File: src/rtl/smc_cfreg_bank_if.sv
// Register-access bus for the SMC config register bank.
// The master drives strobes, address and write data; the slave returns registered responses.
interface smc_cfreg_bank_if #(
  parameter int unsigned ADDR_W = 3
);
  logic              selreg;
  logic              wr_en;
  logic [ADDR_W-1:0] addr;
  logic [31:0]       wdata;
  logic [31:0]       rdata;
  logic              rvalid;
  logic              wr_err;

  modport master (
    output selreg, wr_en, addr, wdata,
    input  rdata, rvalid, wr_err
  );

  modport slave (
    input  selreg, wr_en, addr, wdata,
    output rdata, rvalid, wr_err
  );
endinterface

File: src/rtl/smc_cfreg_bank.sv
// SMC config register bank: per-CS shadow registers committed to active registers once the SMC is idle.
// Optional SMC_CFREG_PARITY_EN adds even parity on the active registers and a sticky par_err output.
module smc_cfreg_bank #(
  parameter int unsigned NUM_CS    = 4,
  parameter int unsigned ADDR_W    = 3,
  parameter logic [31:0] RESET_CFG = 32'hC000_0001
) (
  input  logic                   hclk,
  input  logic                   n_sys_reset,
  smc_cfreg_bank_if.slave        bus,
  input  logic                   commit,
  input  logic                   smc_idle,
  output logic                   commit_busy,
  output logic                   commit_done,
  output logic [NUM_CS*32-1:0]   cs_config
`ifdef SMC_CFREG_PARITY_EN
  ,
  output logic                   par_err
`endif
);

`ifdef SMC_CFREG_PARITY_EN
  localparam logic PAR_CAP = 1'b1;
`else
  localparam logic PAR_CAP = 1'b0;
`endif

  localparam logic [31:0] CAP_WORD = {1'b1, 1'b1, PAR_CAP, 21'h0, 8'(NUM_CS)};
  localparam logic [ADDR_W-1:0] CAP_ADDR = ADDR_W'(NUM_CS);

  typedef enum logic [1:0] {
    ST_IDLE  = 2'd0,
    ST_WAIT  = 2'd1,
    ST_APPLY = 2'd2,
    ST_DONE  = 2'd3
  } state_t;

  state_t      state_q;
  state_t      state_d;

  logic [31:0] shadow [NUM_CS];
  logic [31:0] active [NUM_CS];
  logic [31:0] rd_word;
  logic        wr_req;
  logic        wr_ok;

  // ---------------------------------------------------------------------------
  // Commit FSM
  // ---------------------------------------------------------------------------
  always_ff @(posedge hclk or negedge n_sys_reset) begin
    if (!n_sys_reset) begin
      state_q <= ST_IDLE;
    end else begin
      state_q <= state_d;
    end
  end

  always_comb begin
    state_d     = state_q;
    commit_busy = 1'b1;
    commit_done = 1'b0;
    case (state_q)
      ST_IDLE: begin
        commit_busy = 1'b0;
        if (commit) state_d = ST_WAIT;
      end
      ST_WAIT: begin
        if (smc_idle) state_d = ST_APPLY;
      end
      ST_APPLY: begin
        state_d = ST_DONE;
      end
      ST_DONE: begin
        commit_done = 1'b1;
        state_d     = ST_IDLE;
      end
      default: begin
        state_d = ST_IDLE;
      end
    endcase
  end

  // ---------------------------------------------------------------------------
  // Register access
  // ---------------------------------------------------------------------------
  // Shadows are frozen for the whole commit, so a write is accepted only from IDLE;
  // a write in the same IDLE cycle as commit therefore lands before APPLY copies it.
  assign wr_req = bus.selreg & bus.wr_en;
  assign wr_ok  = wr_req & (bus.addr < CAP_ADDR) & ~commit_busy;

  always_comb begin
    rd_word = '0;
    if (bus.addr == CAP_ADDR) rd_word = CAP_WORD;
    for (int unsigned i = 0; i < NUM_CS; i++) begin
      if (bus.addr == ADDR_W'(i)) rd_word = shadow[i];
    end
  end

  always_ff @(posedge hclk or negedge n_sys_reset) begin
    if (!n_sys_reset) begin
      for (int unsigned i = 0; i < NUM_CS; i++) shadow[i] <= RESET_CFG;
    end else if (wr_ok) begin
      for (int unsigned i = 0; i < NUM_CS; i++) begin
        if (bus.addr == ADDR_W'(i)) shadow[i] <= bus.wdata;
      end
    end
  end

  always_ff @(posedge hclk or negedge n_sys_reset) begin
    if (!n_sys_reset) begin
      bus.rdata  <= '0;
      bus.rvalid <= 1'b0;
      bus.wr_err <= 1'b0;
    end else begin
      bus.rvalid <= bus.selreg & ~bus.wr_en;
      bus.wr_err <= wr_req & ~wr_ok;
      if (bus.selreg && !bus.wr_en) bus.rdata <= rd_word;
    end
  end

  // ---------------------------------------------------------------------------
  // Active registers
  // ---------------------------------------------------------------------------
  always_ff @(posedge hclk or negedge n_sys_reset) begin
    if (!n_sys_reset) begin
      for (int unsigned i = 0; i < NUM_CS; i++) active[i] <= RESET_CFG;
    end else if (state_q == ST_APPLY) begin
      for (int unsigned i = 0; i < NUM_CS; i++) active[i] <= shadow[i];
    end
  end

  always_comb begin
    cs_config = '0;
    for (int unsigned i = 0; i < NUM_CS; i++) cs_config[32*i +: 32] = active[i];
  end

`ifdef SMC_CFREG_PARITY_EN
  logic [NUM_CS-1:0] active_par;
  logic [NUM_CS-1:0] par_bad;

  always_ff @(posedge hclk or negedge n_sys_reset) begin
    if (!n_sys_reset) begin
      for (int unsigned i = 0; i < NUM_CS; i++) active_par[i] <= ^RESET_CFG;
    end else if (state_q == ST_APPLY) begin
      for (int unsigned i = 0; i < NUM_CS; i++) active_par[i] <= ^shadow[i];
    end
  end

  always_comb begin
    par_bad = '0;
    for (int unsigned i = 0; i < NUM_CS; i++) par_bad[i] = (^active[i]) ^ active_par[i];
  end

  always_ff @(posedge hclk or negedge n_sys_reset) begin
    if (!n_sys_reset) begin
      par_err <= 1'b0;
    end else if (|par_bad) begin
      par_err <= 1'b1;
    end
  end
`endif

endmodule

File: src/flat_wrapper.sv
// flat-port wrapper written by rule: the top's interface ports become plain ports
module smc_cfreg_bank_flat 
#(
  parameter int unsigned NUM_CS    = 4,
  parameter int unsigned ADDR_W    = 3,
  parameter logic [31:0] RESET_CFG = 32'hC000_0001
)
  (hclk, n_sys_reset, commit, smc_idle, commit_busy, commit_done, cs_config, bus_selreg, bus_wr_en, bus_addr, bus_wdata, bus_rdata, bus_rvalid, bus_wr_err);
  smc_cfreg_bank_if #(.ADDR_W(ADDR_W)) bus_i ();
  input  logic hclk;
  input  logic n_sys_reset;
  input  logic commit;
  input  logic smc_idle;
  output logic commit_busy;
  output logic commit_done;
  output logic [NUM_CS*32-1:0] cs_config;
  input wire logic [$bits(bus_i.selreg)-1:0] bus_selreg;
  input wire logic [$bits(bus_i.wr_en)-1:0] bus_wr_en;
  input wire logic [$bits(bus_i.addr)-1:0] bus_addr;
  input wire logic [$bits(bus_i.wdata)-1:0] bus_wdata;
  output wire logic [$bits(bus_i.rdata)-1:0] bus_rdata;
  output wire logic [$bits(bus_i.rvalid)-1:0] bus_rvalid;
  output wire logic [$bits(bus_i.wr_err)-1:0] bus_wr_err;
  assign bus_i.selreg = bus_selreg;
  assign bus_i.wr_en = bus_wr_en;
  assign bus_i.addr = bus_addr;
  assign bus_i.wdata = bus_wdata;
  assign bus_rdata = bus_i.rdata;
  assign bus_rvalid = bus_i.rvalid;
  assign bus_wr_err = bus_i.wr_err;
  smc_cfreg_bank #(.NUM_CS(NUM_CS), .ADDR_W(ADDR_W), .RESET_CFG(RESET_CFG)) u_core (.hclk(hclk), .n_sys_reset(n_sys_reset), .bus(bus_i), .commit(commit), .smc_idle(smc_idle), .commit_busy(commit_busy), .commit_done(commit_done), .cs_config(cs_config));
endmodule
File: config.mk
export PLATFORM = ihp-sg13g2
export DESIGN_NAME = smc_cfreg_bank_flat
export DESIGN_NICKNAME = d
export VERILOG_FILES = /design/src/rtl/smc_cfreg_bank_if.sv /design/src/rtl/smc_cfreg_bank.sv /design/src/flat_wrapper.sv
export SDC_FILE = /design/constraint.sdc
export NUM_CORES = 1
export LEC_CHECK = 0
export BUFFER_PORTS_ARGS = -buffer_cell sg13g2_buf_2
export CORE_UTILIZATION = 49
export DETAILED_ROUTE_END_ITERATION = 8
export PLACE_DENSITY = 0.69
export REMOVE_ABC_BUFFERS = 1
export SYNTH_ARGS = -nofsm -noshare
export SYNTH_HDL_FRONTEND = slang
export SYNTH_SLANG_ARGS = --single-unit
File: constraint.sdc
create_clock -name hclk -period 1.3 [get_ports hclk]
set_clock_uncertainty 0.15 [all_clocks]
set_input_delay 0.26 -clock hclk [delete_from_list [all_inputs] [get_ports hclk]]
set_output_delay 0.26 -clock hclk [all_outputs]
set_load 0.02 [all_outputs]
File: ihp-sg13g2_excerpts/config.mk
# Excerpt of ihp-sg13g2/config.mk
# A value set with ?= is a default, which the design's own settings replace.
export DONT_USE_CELLS += \
sg13g2_lgcp_1 \
sg13g2_sighold \
sg13g2_slgcp_1 \
sg13g2_dfrbp_2
export MIN_ROUTING_LAYER    ?= Metal2
export MAX_ROUTING_LAYER    ?= Metal5
File: ihp-sg13g2_excerpts/tech.lef
# Excerpt of ihp-sg13g2/lef/sg13g2_tech.lef
LAYER Metal2
  TYPE ROUTING ;
  DIRECTION VERTICAL ;
  PITCH 0.48 ;
  WIDTH 0.20 ;
END Metal2
LAYER Metal3
  TYPE ROUTING ;
  DIRECTION HORIZONTAL ;
  PITCH 0.42 ;
  WIDTH 0.20 ;
END Metal3
LAYER Metal4
  TYPE ROUTING ;
  DIRECTION VERTICAL ;
  PITCH 0.48 ;
  WIDTH 0.20 ;
END Metal4
LAYER Metal5
  TYPE ROUTING ;
  DIRECTION HORIZONTAL ;
  PITCH 0.42 ;
  WIDTH 0.20 ;
END Metal5
# Excerpt of ihp-sg13g2/lef/sg13g2_stdcell.lef
SITE CoreSite
  CLASS CORE ;
  SIZE 0.48 BY 3.78 ;
END CoreSite
File: ihp-sg13g2_excerpts/setRC.tcl
# Excerpt of ihp-sg13g2/setRC.tcl
# Resistance in kohm and capacitance in pF, per um of wire. Final timing uses extracted values instead.
set_layer_rc -layer Metal2 -resistance 2.53519E-03 -capacitance 1.69121E-04
set_layer_rc -layer Metal3 -resistance 1.54329E-03 -capacitance 1.82832E-04
set_layer_rc -layer Metal4 -resistance 6.31424E-04 -capacitance 1.66454E-04
set_layer_rc -layer Metal5 -resistance 6.84051E-04 -capacitance 8.57431E-05
set_wire_rc -signal -resistance 2.07259E-03 -capacitance 1.73072E-04
set_wire_rc -clock -resistance 2.48603E-03 -capacitance 1.44812E-04
File: ihp-sg13g2_excerpts/cells.lib
/* Excerpt of the cell library that the flow read, with its values unchanged. Cells: for some kinds
   of gate, the type with the most total area after synthesis of the first run. It also covers part
   of the worst setup path after layout of the first run. Some of that path's arcs have their delay
   table, in full. Of an arc's conditions, only those that set its delay on the path are kept. The
   other tables are samples, cut to their first index points. Other cells, attributes and tables are
   omitted. */
/* ihp-sg13g2/lib/sg13g2_stdcell_typ_1p20V_25C.lib */
library (sg13g2_stdcell_typ_1p20V_25C) {
  delay_model : table_lookup;
  capacitive_load_unit (1,pf);
  leakage_power_unit : "1pW";
  time_unit : "1ns";
  voltage_unit : "1V";
  nom_temperature : 25;
  nom_voltage : 1.2;
  operating_conditions (sg13g2_stdcell_typ_1p20V_25C) {
    process : 1;
    temperature : 25;
    voltage : 1.2;
  }
  lu_table_template (TIMING_DELAY_7x7ds1) {
    variable_1 : input_net_transition;
    variable_2 : total_output_net_capacitance;
  }
  power_lut_template (passive_POWER_7x1ds1) {
    variable_1 : input_transition_time;
  }
  cell (sg13g2_a22oi_1) {
    area : 10.8486;
    cell_leakage_power : 138.865;
    pin (Y) {
      direction : "output";
      function : "!((A1*A2)+(B1*B2))";
      max_capacitance : 0.3;
      timing () {
        related_pin : "B1";
        timing_sense : negative_unate;
        timing_type : combinational;
        when : "(A1 * !A2)";
        cell_rise (TIMING_DELAY_7x7ds1) {
          index_1 ("0.0186, 0.0966, 0.174, 0.3294, 0.6408, 1.263, 2.5074");
          index_2 ("0.001, 0.0234, 0.039, 0.0648, 0.108, 0.18, 0.3");
          values ( \
            "0.0570122, 0.189285, 0.279486, 0.428416, 0.677611, 1.09264, 1.78424", \
            "0.0875936, 0.225227, 0.315707, 0.46484, 0.714441, 1.12967, 1.82213", \
            "0.108453, 0.259634, 0.350844, 0.499918, 0.749359, 1.16515, 1.85599", \
            "0.1374, 0.321113, 0.41991, 0.572738, 0.822456, 1.23777, 1.92887", \
            "0.176961, 0.416226, 0.535882, 0.70812, 0.969771, 1.38781, 2.07851", \
            "0.227735, 0.547114, 0.701041, 0.916426, 1.22169, 1.67299, 2.37297", \
            "0.292571, 0.718108, 0.926576, 1.20906, 1.60081, 2.14383, 2.92616" \
          );
        }
      }
    }
    pin (A1) {
      direction : "input";
      capacitance : 0.00310361;
    }
    pin (A2) {
      direction : "input";
      capacitance : 0.00309569;
    }
    pin (B1) {
      direction : "input";
      capacitance : 0.00303787;
    }
    pin (B2) {
      direction : "input";
      capacitance : 0.00301539;
    }
  }
  cell (sg13g2_buf_16) {
    area : 45.36;
    cell_leakage_power : 1385.39;
    pin (X) {
      direction : "output";
      function : "A";
      max_capacitance : 4.8;
    }
    pin (A) {
      direction : "input";
      capacitance : 0.0170499;
    }
  }
  cell (sg13g2_dfrbpq_1) {
    area : 48.9888;
    cell_leakage_power : 510.516;
    pin (Q) {
      direction : "output";
      function : "IQ";
      max_capacitance : 0.3;
    }
    pin (CLK) {
      direction : "input";
      capacitance : 0.00276968;
      internal_power () {
        rise_power (passive_POWER_7x1ds1) {
          index_1 ("0.0186, 0.0966");
          values ( \
            "0.0110468, 0.0106605" \
          );
        }
      }
    }
    pin (D) {
      direction : "input";
      capacitance : 0.00141962;
    }
    pin (RESET_B) {
      direction : "input";
      capacitance : 0.00508666;
    }
    ff (IQ,IQN) {
      clear : "RESET_B'";
      clocked_on : "CLK";
      next_state : "D";
    }
  }
  cell (sg13g2_dlygate4sd3_1) {
    area : 16.3296;
    pin (X) {
      direction : "output";
      function : "A";
      max_capacitance : 0.3;
      timing () {
        related_pin : "A";
        timing_sense : positive_unate;
        timing_type : combinational;
        cell_fall (TIMING_DELAY_7x7ds1) {
          index_1 ("0.0186, 0.0966, 0.174, 0.3294, 0.6408, 1.263, 2.5074");
          index_2 ("0.001, 0.0234, 0.039, 0.0648, 0.108, 0.18, 0.3");
          values ( \
            "0.35893, 0.437052, 0.476526, 0.536837, 0.634141, 0.794506, 1.061", \
            "0.402075, 0.480173, 0.51913, 0.579847, 0.677245, 0.837373, 1.10383", \
            "0.438218, 0.516379, 0.555918, 0.616099, 0.71346, 0.873871, 1.14025", \
            "0.499116, 0.577275, 0.61644, 0.677031, 0.774362, 0.93469, 1.20117", \
            "0.593103, 0.671387, 0.710501, 0.770994, 0.868489, 1.02876, 1.29527", \
            "0.727564, 0.805561, 0.84478, 0.905353, 1.00285, 1.16316, 1.42966", \
            "0.90967, 0.988401, 1.02775, 1.08858, 1.18601, 1.34632, 1.61288" \
          );
        }
      }
    }
    pin (A) {
      direction : "input";
      capacitance : 0.00150175;
    }
  }
  cell (sg13g2_inv_1) {
    area : 5.4432;
    cell_leakage_power : 63.0032;
    pin (Y) {
      direction : "output";
      function : "!(A)";
      max_capacitance : 0.3;
    }
    pin (A) {
      direction : "input";
      capacitance : 0.00286745;
    }
  }
  cell (sg13g2_mux2_1) {
    area : 18.144;
    cell_leakage_power : 246.339;
    pin (X) {
      direction : "output";
      function : "(!S*A0)+(S*A1)";
      max_capacitance : 0.3;
    }
    pin (A0) {
      direction : "input";
      capacitance : 0.00278055;
    }
    pin (A1) {
      direction : "input";
      capacitance : 0.00288461;
    }
    pin (S) {
      direction : "input";
      capacitance : 0.00505031;
    }
  }
  cell (sg13g2_or2_1) {
    area : 9.072;
    pin (X) {
      direction : "output";
      function : "(A+B)";
      max_capacitance : 0.3;
      timing () {
        related_pin : "B";
        timing_sense : positive_unate;
        timing_type : combinational;
        cell_fall (TIMING_DELAY_7x7ds1) {
          index_1 ("0.0186, 0.0966, 0.174, 0.3294, 0.6408, 1.263, 2.5074");
          index_2 ("0.001, 0.0234, 0.039, 0.0648, 0.108, 0.18, 0.3");
          values ( \
            "0.0860163, 0.150795, 0.186651, 0.244755, 0.340859, 0.500857, 0.767174", \
            "0.117977, 0.183621, 0.219802, 0.277703, 0.373874, 0.533891, 0.800031", \
            "0.140645, 0.207804, 0.244218, 0.302437, 0.398807, 0.558768, 0.825166", \
            "0.173712, 0.24389, 0.280525, 0.338969, 0.435678, 0.595908, 0.862273", \
            "0.219241, 0.296161, 0.333912, 0.39195, 0.488291, 0.648049, 0.914875", \
            "0.278542, 0.368128, 0.406942, 0.465618, 0.561354, 0.720658, 0.987016", \
            "0.355177, 0.464747, 0.507278, 0.568846, 0.667107, 0.827075, 1.09223" \
          );
        }
      }
    }
    pin (A) {
      direction : "input";
      capacitance : 0.00246875;
    }
    pin (B) {
      direction : "input";
      capacitance : 0.00229712;
    }
  }
}
# [Cells and area after synthesis of the first run, for the excerpt's cell types]
[synth_cells_by_type] cell="dfrbpq_1" n=292 total_area_um2=14304.7
[synth_cells_by_type] cell="mux2_1" n=246 total_area_um2=4463.4
[synth_cells_by_type] cell="a22oi_1" n=30 total_area_um2=325.5
[synth_cells_by_type] cell="buf_16" n=6 total_area_um2=272.2
[synth_cells_by_type] cell="inv_1" n=45 total_area_um2=244.9
[synth_cells_by_type] cell="or2_1" n=2 total_area_um2=18.1
[synth_cells_by_type] cell="other types (19)" n=131 total_area_um2=2130.1
[synth_cells_by_type] cell="total" n=752 total_area_um2=21759.0

# [Slew, load and delay along the final worst setup path of the first run]
# With extracted wires. A load is pins plus wire; the timer also models wire resistance, so a delay can differ from the table's value at that load.
[layout_launch] path_type="input -> register" port_arrival_ns=0.2600
[layout_path_arcs] cell="dlygate4sd3_1" arc="A -> X" edge_in_out="fall -> fall" wire_delay_in_ns=0.0000 in_slew_ns=0.0000 fanout=1 load_cap_pF=0.0033 cell_delay_ns=0.3567
[layout_path_arcs] cell="buf_2" arc="A -> X" edge_in_out="fall -> fall" wire_delay_in_ns=0.0000 in_slew_ns=0.0378 fanout=2 load_cap_pF=0.0117 cell_delay_ns=0.0843
[layout_path_arcs] cell="or2_1" arc="B -> X" edge_in_out="fall -> fall" wire_delay_in_ns=0.0002 in_slew_ns=0.0306 fanout=1 load_cap_pF=0.0040 cell_delay_ns=0.0996
[layout_path_arcs] cell="a22oi_1" arc="B1 -> Y" edge_in_out="fall -> rise" wire_delay_in_ns=0.0000 in_slew_ns=0.0306 fanout=1 load_cap_pF=0.0047 cell_delay_ns=0.0835
[layout_path_arcs] cell="dlygate4sd3_1" arc="A -> X" edge_in_out="rise -> rise" wire_delay_in_ns=0.0001 in_slew_ns=0.0790 fanout=1 load_cap_pF=0.0034 cell_delay_ns=0.3848
[layout_path_end] arrival_ns=1.2694 required_ns=1.3317 path_slack_ns=0.0624

==> results of run 1 <==
-- registers in the layout, indices dropped and copies added, names as in the netlist --
| name | flops |
|---|---|
| u_core.cs_config | 128 |
| u_core.bus.wr_err | 1 |
| u_core.state_q | 2 |
| u_core.bus.rvalid | 1 |
| u_core.bus.rdata | 32 |
| u_core.shadow | 128 |
-- synthesized netlist by cell type, types with 4 or more instances --
library cell,n
and2_1,4
buf_16,6
dfrbpq_1,292
mux2_1,246
inv_1,45
a22oi_1,30
nand2b_1,4
buf_1,8
buf_8,4
nand2_1,16
buf_2,20
mux4_1,29
o21ai_1,16
buf_4,11
-- routing by layer --
layer | GRT usage | share of wire | vias to the layer above
Metal1 | - | - | 3724
Metal2 | 0.218 | 0.54 | 3266
Metal3 | 0.150 | 0.45 | 51
Metal4 | 0 | 0.0085 | 0
Metal5 | 0 | 0 | -
-- timing repair --
item                                    4_1_cts  5_1_grt
endpoints found under the hold margin        15       18
endpoints found under the setup margin        0       40
gates resized for setup                       0        4
hold buffers                                  7        8
-- layout by cell type, fill, tap and decap left out, drive strengths merged, types with 2 or more instances in the layout --
master	Yosys	layout
buf	49	410
dfrbpq	292	292
mux2	246	246
inv	45	46
a22oi	30	30
mux4	29	29
nand2	16	16
o21ai	16	16
dlygate4sd3	0	15
nand2b	4	4
and2	4	4
nor2b	3	3
nand4	3	3
nor2	3	3
a21oi	2	2
nor4	2	2
a221oi	2	2
or2	2	2
nor3	2	2
-- report_power, final --
group / internal (mW) / total, mW / switching, mW
combinational: 3.64 / 6.16 / 2.52
clock: 4.97 / 7.53 / 2.56
sequential: 16.6 / 18.1 / 1.48
-- logic make-up (layout without fill, tap and decap cells) --
kind of cell | Yosys count | in the layout | synth area share
DFF | 292 | 292 | 0.657
AOI/OAI and AO/OA | 51 | 51 | 0.0244
buffers and inverters | 94 | 471 | 0.0464
and+or+nand+nor | 40 | 40 | 0.0158
muxes | 275 | 275 | 0.256
-- worst max-delay path by stage --
stage          slack (ns)                               to
2_1_floorplan       -2.36  u_core.cs_config[0]$_DFFE_PN1P_
3_3_place_gp        -0.07   u_core.shadow[121]$_DFFE_PN0P_
3_5_place_dp        -0.11    u_core.shadow[18]$_DFFE_PN0P_
4_1_cts             0.002                      commit_busy
5_1_grt             0.004    u_core.shadow[78]$_DFFE_PN0P_
6_report             0.06    u_core.state_q[0]$_DFFE_PN0P_
-- worst register-to-register path: stages (launching register included) --
cell	delay (ns)
dfrbpq_2	0.21
nor3_2	0.15
nand4_1	0.19
buf_4	0.15
buf_8	0.11
mux2_1	0.13
-- through the flow --
step,std cells,setup WS [ns],cell area (sq um),TNS [ns]
after CTS,1122,0.00197,27100,0
after global routing,1129,0.00378,27300,0
after floorplan,703,-2.36,21000,-452.36
final,1129,0.0623,27300,0
after detailed placement,1065,-0.108,25000,-6.43
after global placement,1064,-0.0666,25000,-2.31
-- layout make-up --
class / count / share of cell area
multi-input cells: 366 / 0.236
clock buffers: 49 / 0.0743
flip-flops and latches: 292 / 0.524
inverters: 45 / 0.00898
clock inverters: 1 / 0.000399
repair buffers: 376 / 0.155
==> impl_metrics.sql, run 1 <==
INSERT INTO impl_metrics (metric_group, metric, value, unit) VALUES
('clock_tree', 'clock_pin_slew_reported_for_the_worst_setup_and_hold_paths_after_clock_tree_synthesis', '0.03', 'ns'),
('final_layout', 'design.final.nets', '1168', ''),
('worst_hold_path', 'hold_path_startpoint', 'bus_wdata[13]', ''),
('critical_path', 'number_of_cells_on_the_worst_reg_to_reg_path', '5', ''),
('detailed_routing', 'routed_wl', '41.7', 'mm'),
('global_route', 'grt_util_all_layers', '0.0904', ''),
('place', 'dpl.hpwl', '32.1', 'mm'),
('sta', 'drv_fanout', '0', ''),
('clock_tree', 'clock_latency', '0.30', 'ns'),
('synth', 'synth.lib_cells_used.distinct', '25', ''),
('place', 'finalWeightedCongestion', '0.565', ''),
('critical_path', 'worst-r2r-setup-slack', '0.08', 'ns'),
('synth', 'yosys_most_used_dff', 'dfrbpq_1', ''),
('sta', 'report.final.hold_viol_count', '0', ''),
('outcome', 'run_status', 'complete, no violations', ''),
('critical_path', 'critPathTopFamily', 'buffers and inverters', ''),
('critical_path', 'worst_setup_path_start_kind', 'input port', ''),
('die', 'pin_count', '205', ''),
('sta', 'rsz0062_at_grt', 'no', ''),
('final_layout', 'fillers', '1984', ''),
('sta', 'tightestPinTransition', '0.228', 'ns'),
('global_route', 'number_of_antenna_violations_at_the_first_check_in_global_routing', '0', ''),
('final_layout', 'seqCellArea', '14300', 'sq um'),
('sta', 'final_setup_viols', '0', ''),
('global_route', 'grt_overflow', '0', ''),
('clock_tree', 'cts-htree-levels', '3', ''),
('global_route', 'global_route_wire_length_before_repair', '63.0', 'mm'),
('sta', 'fmaxAchievable', '808', 'MHz'),
('critical_path', 'cp-startpoint', 'smc_idle', ''),
('synth', 'sequential_element_share_of_the_synthesized_area', '0.657', ''),
('final_layout', 'layout-area-overhead-vs-synth', '25.4', '%'),
('detailed_routing', 'metal2_length', '22.5', 'mm'),
('synth', 'syn_area', '21800', 'sq um'),
('sta', 'min_period', '1.24', 'ns'),
('critical_path', 'critical_path_depth', '5', ''),
('power', 'power.density_cell_area', '1170', 'nW/um^2'),
('critical_path', 'worst_path_largest_cell_delay', '0.38', 'ns'),
('clock_tree', 'cts-buffers-inserted', '46', ''),
('global_route', 'first_global_vias', '8025', ''),
('sta', 'period_share', '0.952', ''),
('critical_path', 'path_common_cell', 'dlygate4sd3_1', ''),
('detailed_routing', 'routed_via_density', '6.24', ''),
('final_layout', 'final_layout_size_suffix_gt1_frac', '0.314', ''),
('critical_path', 'crit_path_max_fanout', '2', ''),
('sta', 'timing.hold.ws', '0.0326', 'ns'),
('detailed_routing', 'drc_errors', '0', ''),
('die', 'die_h', '246', 'microns'),
('worst_hold_path', 'holdPathStages', '2', ''),
('detailed_routing', 'drtAntennaViolNets', '0', ''),
('detailed_routing', 'route.metal4.wl', '356', 'microns'),
('die', 'die_area', '60400', 'sq um'),
('power', 'leakage', '1270', 'nW'),
('place', 'port_buffer_cells', '204', ''),
('sta', 'finalMaxSlewViolations', '0', ''),
('final_layout', 'multiInputGateArea', '6450', 'sq um'),
('detailed_routing', 'wl_per_cell', '36.9', 'microns'),
('critical_path', 'critical_path.n_buffers_inverters', '3', ''),
('power', 'fin_total_pwr', '31.8', 'mW'),
('critical_path', 'critPathCaptureType', 'register', ''),
('critical_path', 'crit_path_cell_trace', 'dlygate4sd3_1, buf_2, or2_1, a22oi_1, dlygate4sd3_1', ''),
('die', 'floorplan.rows', '55', ''),
('die', 'core_area', '43700', 'sq um'),
('clock_tree', 'cts.sink_count', '292', ''),
('sta', 'relSlewSlack', '0.909', ''),
('worst_hold_path', 'worst_hold_path_type', 'input port to register', ''),
('critical_path', 'cp_data_required_time', '1.33', 'ns'),
('die', 'die_width', '246', 'microns'),
('synth', 'yosys-top-cells-area', 'dfrbpq_1 (66%), mux2_1 (21%), mux4_1 (5.1%), a22oi_1 (1.5%), buf_16 (1.3%)', ''),
('clock_tree', 'cts_tree', 'done', ''),
('synth', 'synthesis.instances', '752', ''),
('flow_run', 'max-cap-violations', '0', '');
No activity file was read; power rests on OpenSTA's default activity.
==> inputs of run 2 (changes only) <==
--- a/config.mk
+++ b/config.mk
@@ -8,2 +8,3 @@
 export BUFFER_PORTS_ARGS = -buffer_cell sg13g2_buf_2
+export CORE_ASPECT_RATIO = 0.8
 export CORE_UTILIZATION = 49
==> constraint.sdc (replaced) <==
create_clock -name hclk -period 1.3 [get_ports hclk]
set_clock_uncertainty 0.15 [all_clocks]
set_input_delay 0.065 -clock hclk [delete_from_list [all_inputs] [get_ports hclk]]
set_output_delay 0.065 -clock hclk [all_outputs]
set_load 0.02 [all_outputs]
==> impl_metrics.sql, run 2 (synthesized netlist as in run 1, its figures left out) <==
INSERT INTO impl_metrics (metric_group, metric, value, unit) VALUES
('power', 'fin_total_pwr', '31.7', 'mW'),
('place', 'numPlacedInstances', '1041', ''),
('global_route', 'grt_util_all_layers', '0.0886', ''),
('detailed_routing', 'route.metal4.wl', '347', 'microns'),
('detailed_routing', 'wl_per_cell', '36.4', 'microns'),
('worst_hold_path', 'holdPathStages', '4', ''),
('detailed_routing', 'dr_wl_metal3', '20.6', 'mm'),
('outcome', 'run_status', 'complete, no violations', ''),
('final_layout', 'design.final.nets', '1176', ''),
('final_layout', 'final_common_cell', 'dfrbpq_1', ''),
('die', 'die_width', '271', 'microns'),
('final_layout', 'final_cell_count_no_fill', '1137', ''),
('sta', 'final_setup_viols', '0', ''),
('sta', 'drv_fanout', '0', ''),
('power', 'power.density_cell_area', '1160', 'nW/um^2'),
('flow_run', 'max-cap-violations', '0', ''),
('sta', 'min_period', '1.24', 'ns'),
('clock_tree', 'cts-htree-levels', '3', ''),
('clock_tree', 'cts-root-buf', 'buf_8', ''),
('place', 'port_buffer_cells', '204', ''),
('final_layout', 'utilization', '0.625', ''),
('final_layout', 'final_non_filler_cell_area', '27200', 'sq um'),
('clock_tree', 'clock_pin_slew_reported_for_the_worst_setup_and_hold_paths_after_clock_tree_synthesis', '0.03', 'ns'),
('global_route', 'first_global_vias', '7906', ''),
('detailed_routing', 'drtAntennaViolNets', '0', ''),
('critical_path', 'critPathCaptureType', 'register', ''),
('sta', 'period_share', '0.950', ''),
('detailed_routing', 'highest-signal-layer', 'Metal4', ''),
('global_route', 'largest_net_degree_at_the_start_of_global_routing', '9', ''),
('final_layout', 'mostFrequentLayoutCells', 'dfrbpq_1 (292), mux2_1 (246), buf_2 (243), buf_1 (57), inv_1 (45)', ''),
('detailed_routing', 'metal2_length', '20.4', 'mm'),
('die', 'starting_density_of_the_core', '0.500', ''),
('place', 'placedInstanceArea', '24500', 'sq um'),
('critical_path', 'cp_data_required_time', '1.33', 'ns'),
('sta', 'relSlewSlack', '0.904', ''),
('detailed_routing', 'routed_via_density', '6.18', ''),
('die', 'n_tap_cell', '0', ''),
('sta', 'setup_ws', '0.0650', 'ns'),
('detailed_routing', 'drt_pass1_iterations', '4', ''),
('global_route', 'global_route_wire_length_before_repair', '62.3', 'mm'),
('die', 'core_area', '43600', 'sq um'),
('clock_tree', 'cts_tree', 'done', ''),
('sta', 'tightestPinTransition', '0.242', 'ns'),
('global_route', 'grt_overflow', '0', ''),
('sta', 'finalMaxSlewViolations', '0', ''),
('sta', 'report.final.hold_viol_count', '0', ''),
('critical_path', 'number_of_cells_on_the_worst_reg_to_reg_path', '6', ''),
('sta', 'fmaxAchievable', '810', 'MHz'),
('clock_tree', 'cts.sink_count', '292', ''),
('detailed_routing', 'detailedRoute.firstIterationViolations', '286', ''),
('detailed_routing', 'drc_errors', '0', ''),
('die', 'floorplan.rows', '49', ''),
('final_layout', 'n_antenna_cell', '0', ''),
('critical_path', 'critPathArrivalTime', '1.27', 'ns'),
('power', 'leakage', '1280', 'nW'),
('die', 'pin_count', '205', ''),
('power', 'max-vdd-ir-drop', '0.0111', 'V'),
('place', 'finalWeightedCongestion', '0.565', ''),
('final_layout', 'final_layout_size_suffix_gt1_frac', '0.300', ''),
('critical_path', 'worst-r2r-setup-slack', '0.06', 'ns'),
('critical_path', 'worst_setup_path_start_kind', 'input port', ''),
('critical_path', 'crit_path_max_fanout', '7', ''),
('die', 'die_area', '60500', 'sq um'),
('sta', 'rsz0062_at_grt', 'yes', ''),
('clock_tree', 'cts-buffers-inserted', '46', ''),
('critical_path', 'worstSetupPathType', 'input port to register', ''),
('die', 'die_h', '223', 'microns'),
('clock_tree', 'cts.path.max_buffers', '3', ''),
('final_layout', 'layout-area-overhead-vs-synth', '25.1', '%'),
('place', 'detailedPlace.worstSlack', '0.0506', 'ns'),
('clock_tree', 'clock_latency', '0.31', 'ns'),
('global_route', 'number_of_antenna_violations_at_the_first_check_in_global_routing', '0', ''),
('detailed_routing', 'routed_wl', '41.4', 'mm'),
('worst_hold_path', 'worst_hold_path_type', 'input port to register', ''),
('place', 'dpl.hpwl', '31.8', 'mm'),
('detailed_routing', 'detailroute.via_count', '7029', '');
[run 2: path summary, 6_finish.rpt]
check | startpoint | endpoint
min in group asynchronous | n_sys_reset | u_core.cs_config[10]$_DFFE_PN0P_
min reg2reg | u_core.shadow[96]$_DFFE_PN1P_ | u_core.shadow[96]$_DFFE_PN1P_
max in group asynchronous | n_sys_reset | u_core.shadow[28]$_DFFE_PN0P_
max | bus_selreg | u_core.shadow[20]$_DFFE_PN0P_
min | bus_addr[0] | u_core.shadow[94]$_DFFE_PN1P_
max reg2reg | u_core.state_q[1]$_DFFE_PN0P_ | u_core.cs_config[18]$_DFFE_PN0P_
[run 2: final cells by class]
type / instances / area [sq um]
timing repair buffer: 384 / 4170
clock buffer: 49 / 2030
clock inverter: 1 / 10.9
inverter: 45 / 245
fill: 1930 / 16300
sequential: 292 / 14300
multi-input combinational: 366 / 6450
[run 2: report_power, final]
group	internal (mW)	switching (mW)
Sequential	16.6	1.52
Combinational	3.55	2.46
Clock	4.97	2.57
Total	25.1	6.55
[run 2: critical path: stages]
cell and delay [ns]:
dlygate4sd3_1 0.36, buf_2 0.08, and2_1 0.14, nand4_1 0.16
buf_4 0.14, buf_1 0.16, mux2_1 0.16
[run 2: repair_timing]
action                                  CTS  global route
hold buffers                             39             0
resized for setup                         0             4
hold endpoints to repair                136             0
endpoints found under the setup margin    0            51
setup buffers                             0             7
[run 2: routing by layer]
metal,vias to the layer above,GRT usage
Metal1,3737,-
Metal2,3243,0.194
Metal3,49,0.161
Metal4,0,0.00126
Metal5,-,0
[run 2: stage by stage]
| stage | TNS [ns] | hold slack [ns] |
|---|---|---|
| 2_1_floorplan | -440.01 | -0.00364 |
| 3_3_place_gp | 0 | 0.0975 |
| 3_5_place_dp | 0 | 0.0973 |
| 4_1_cts | 0 | 0.00707 |
| 5_1_grt | -0.00718 | 0.0308 |
| 6_report | 0 | 0.00950 |
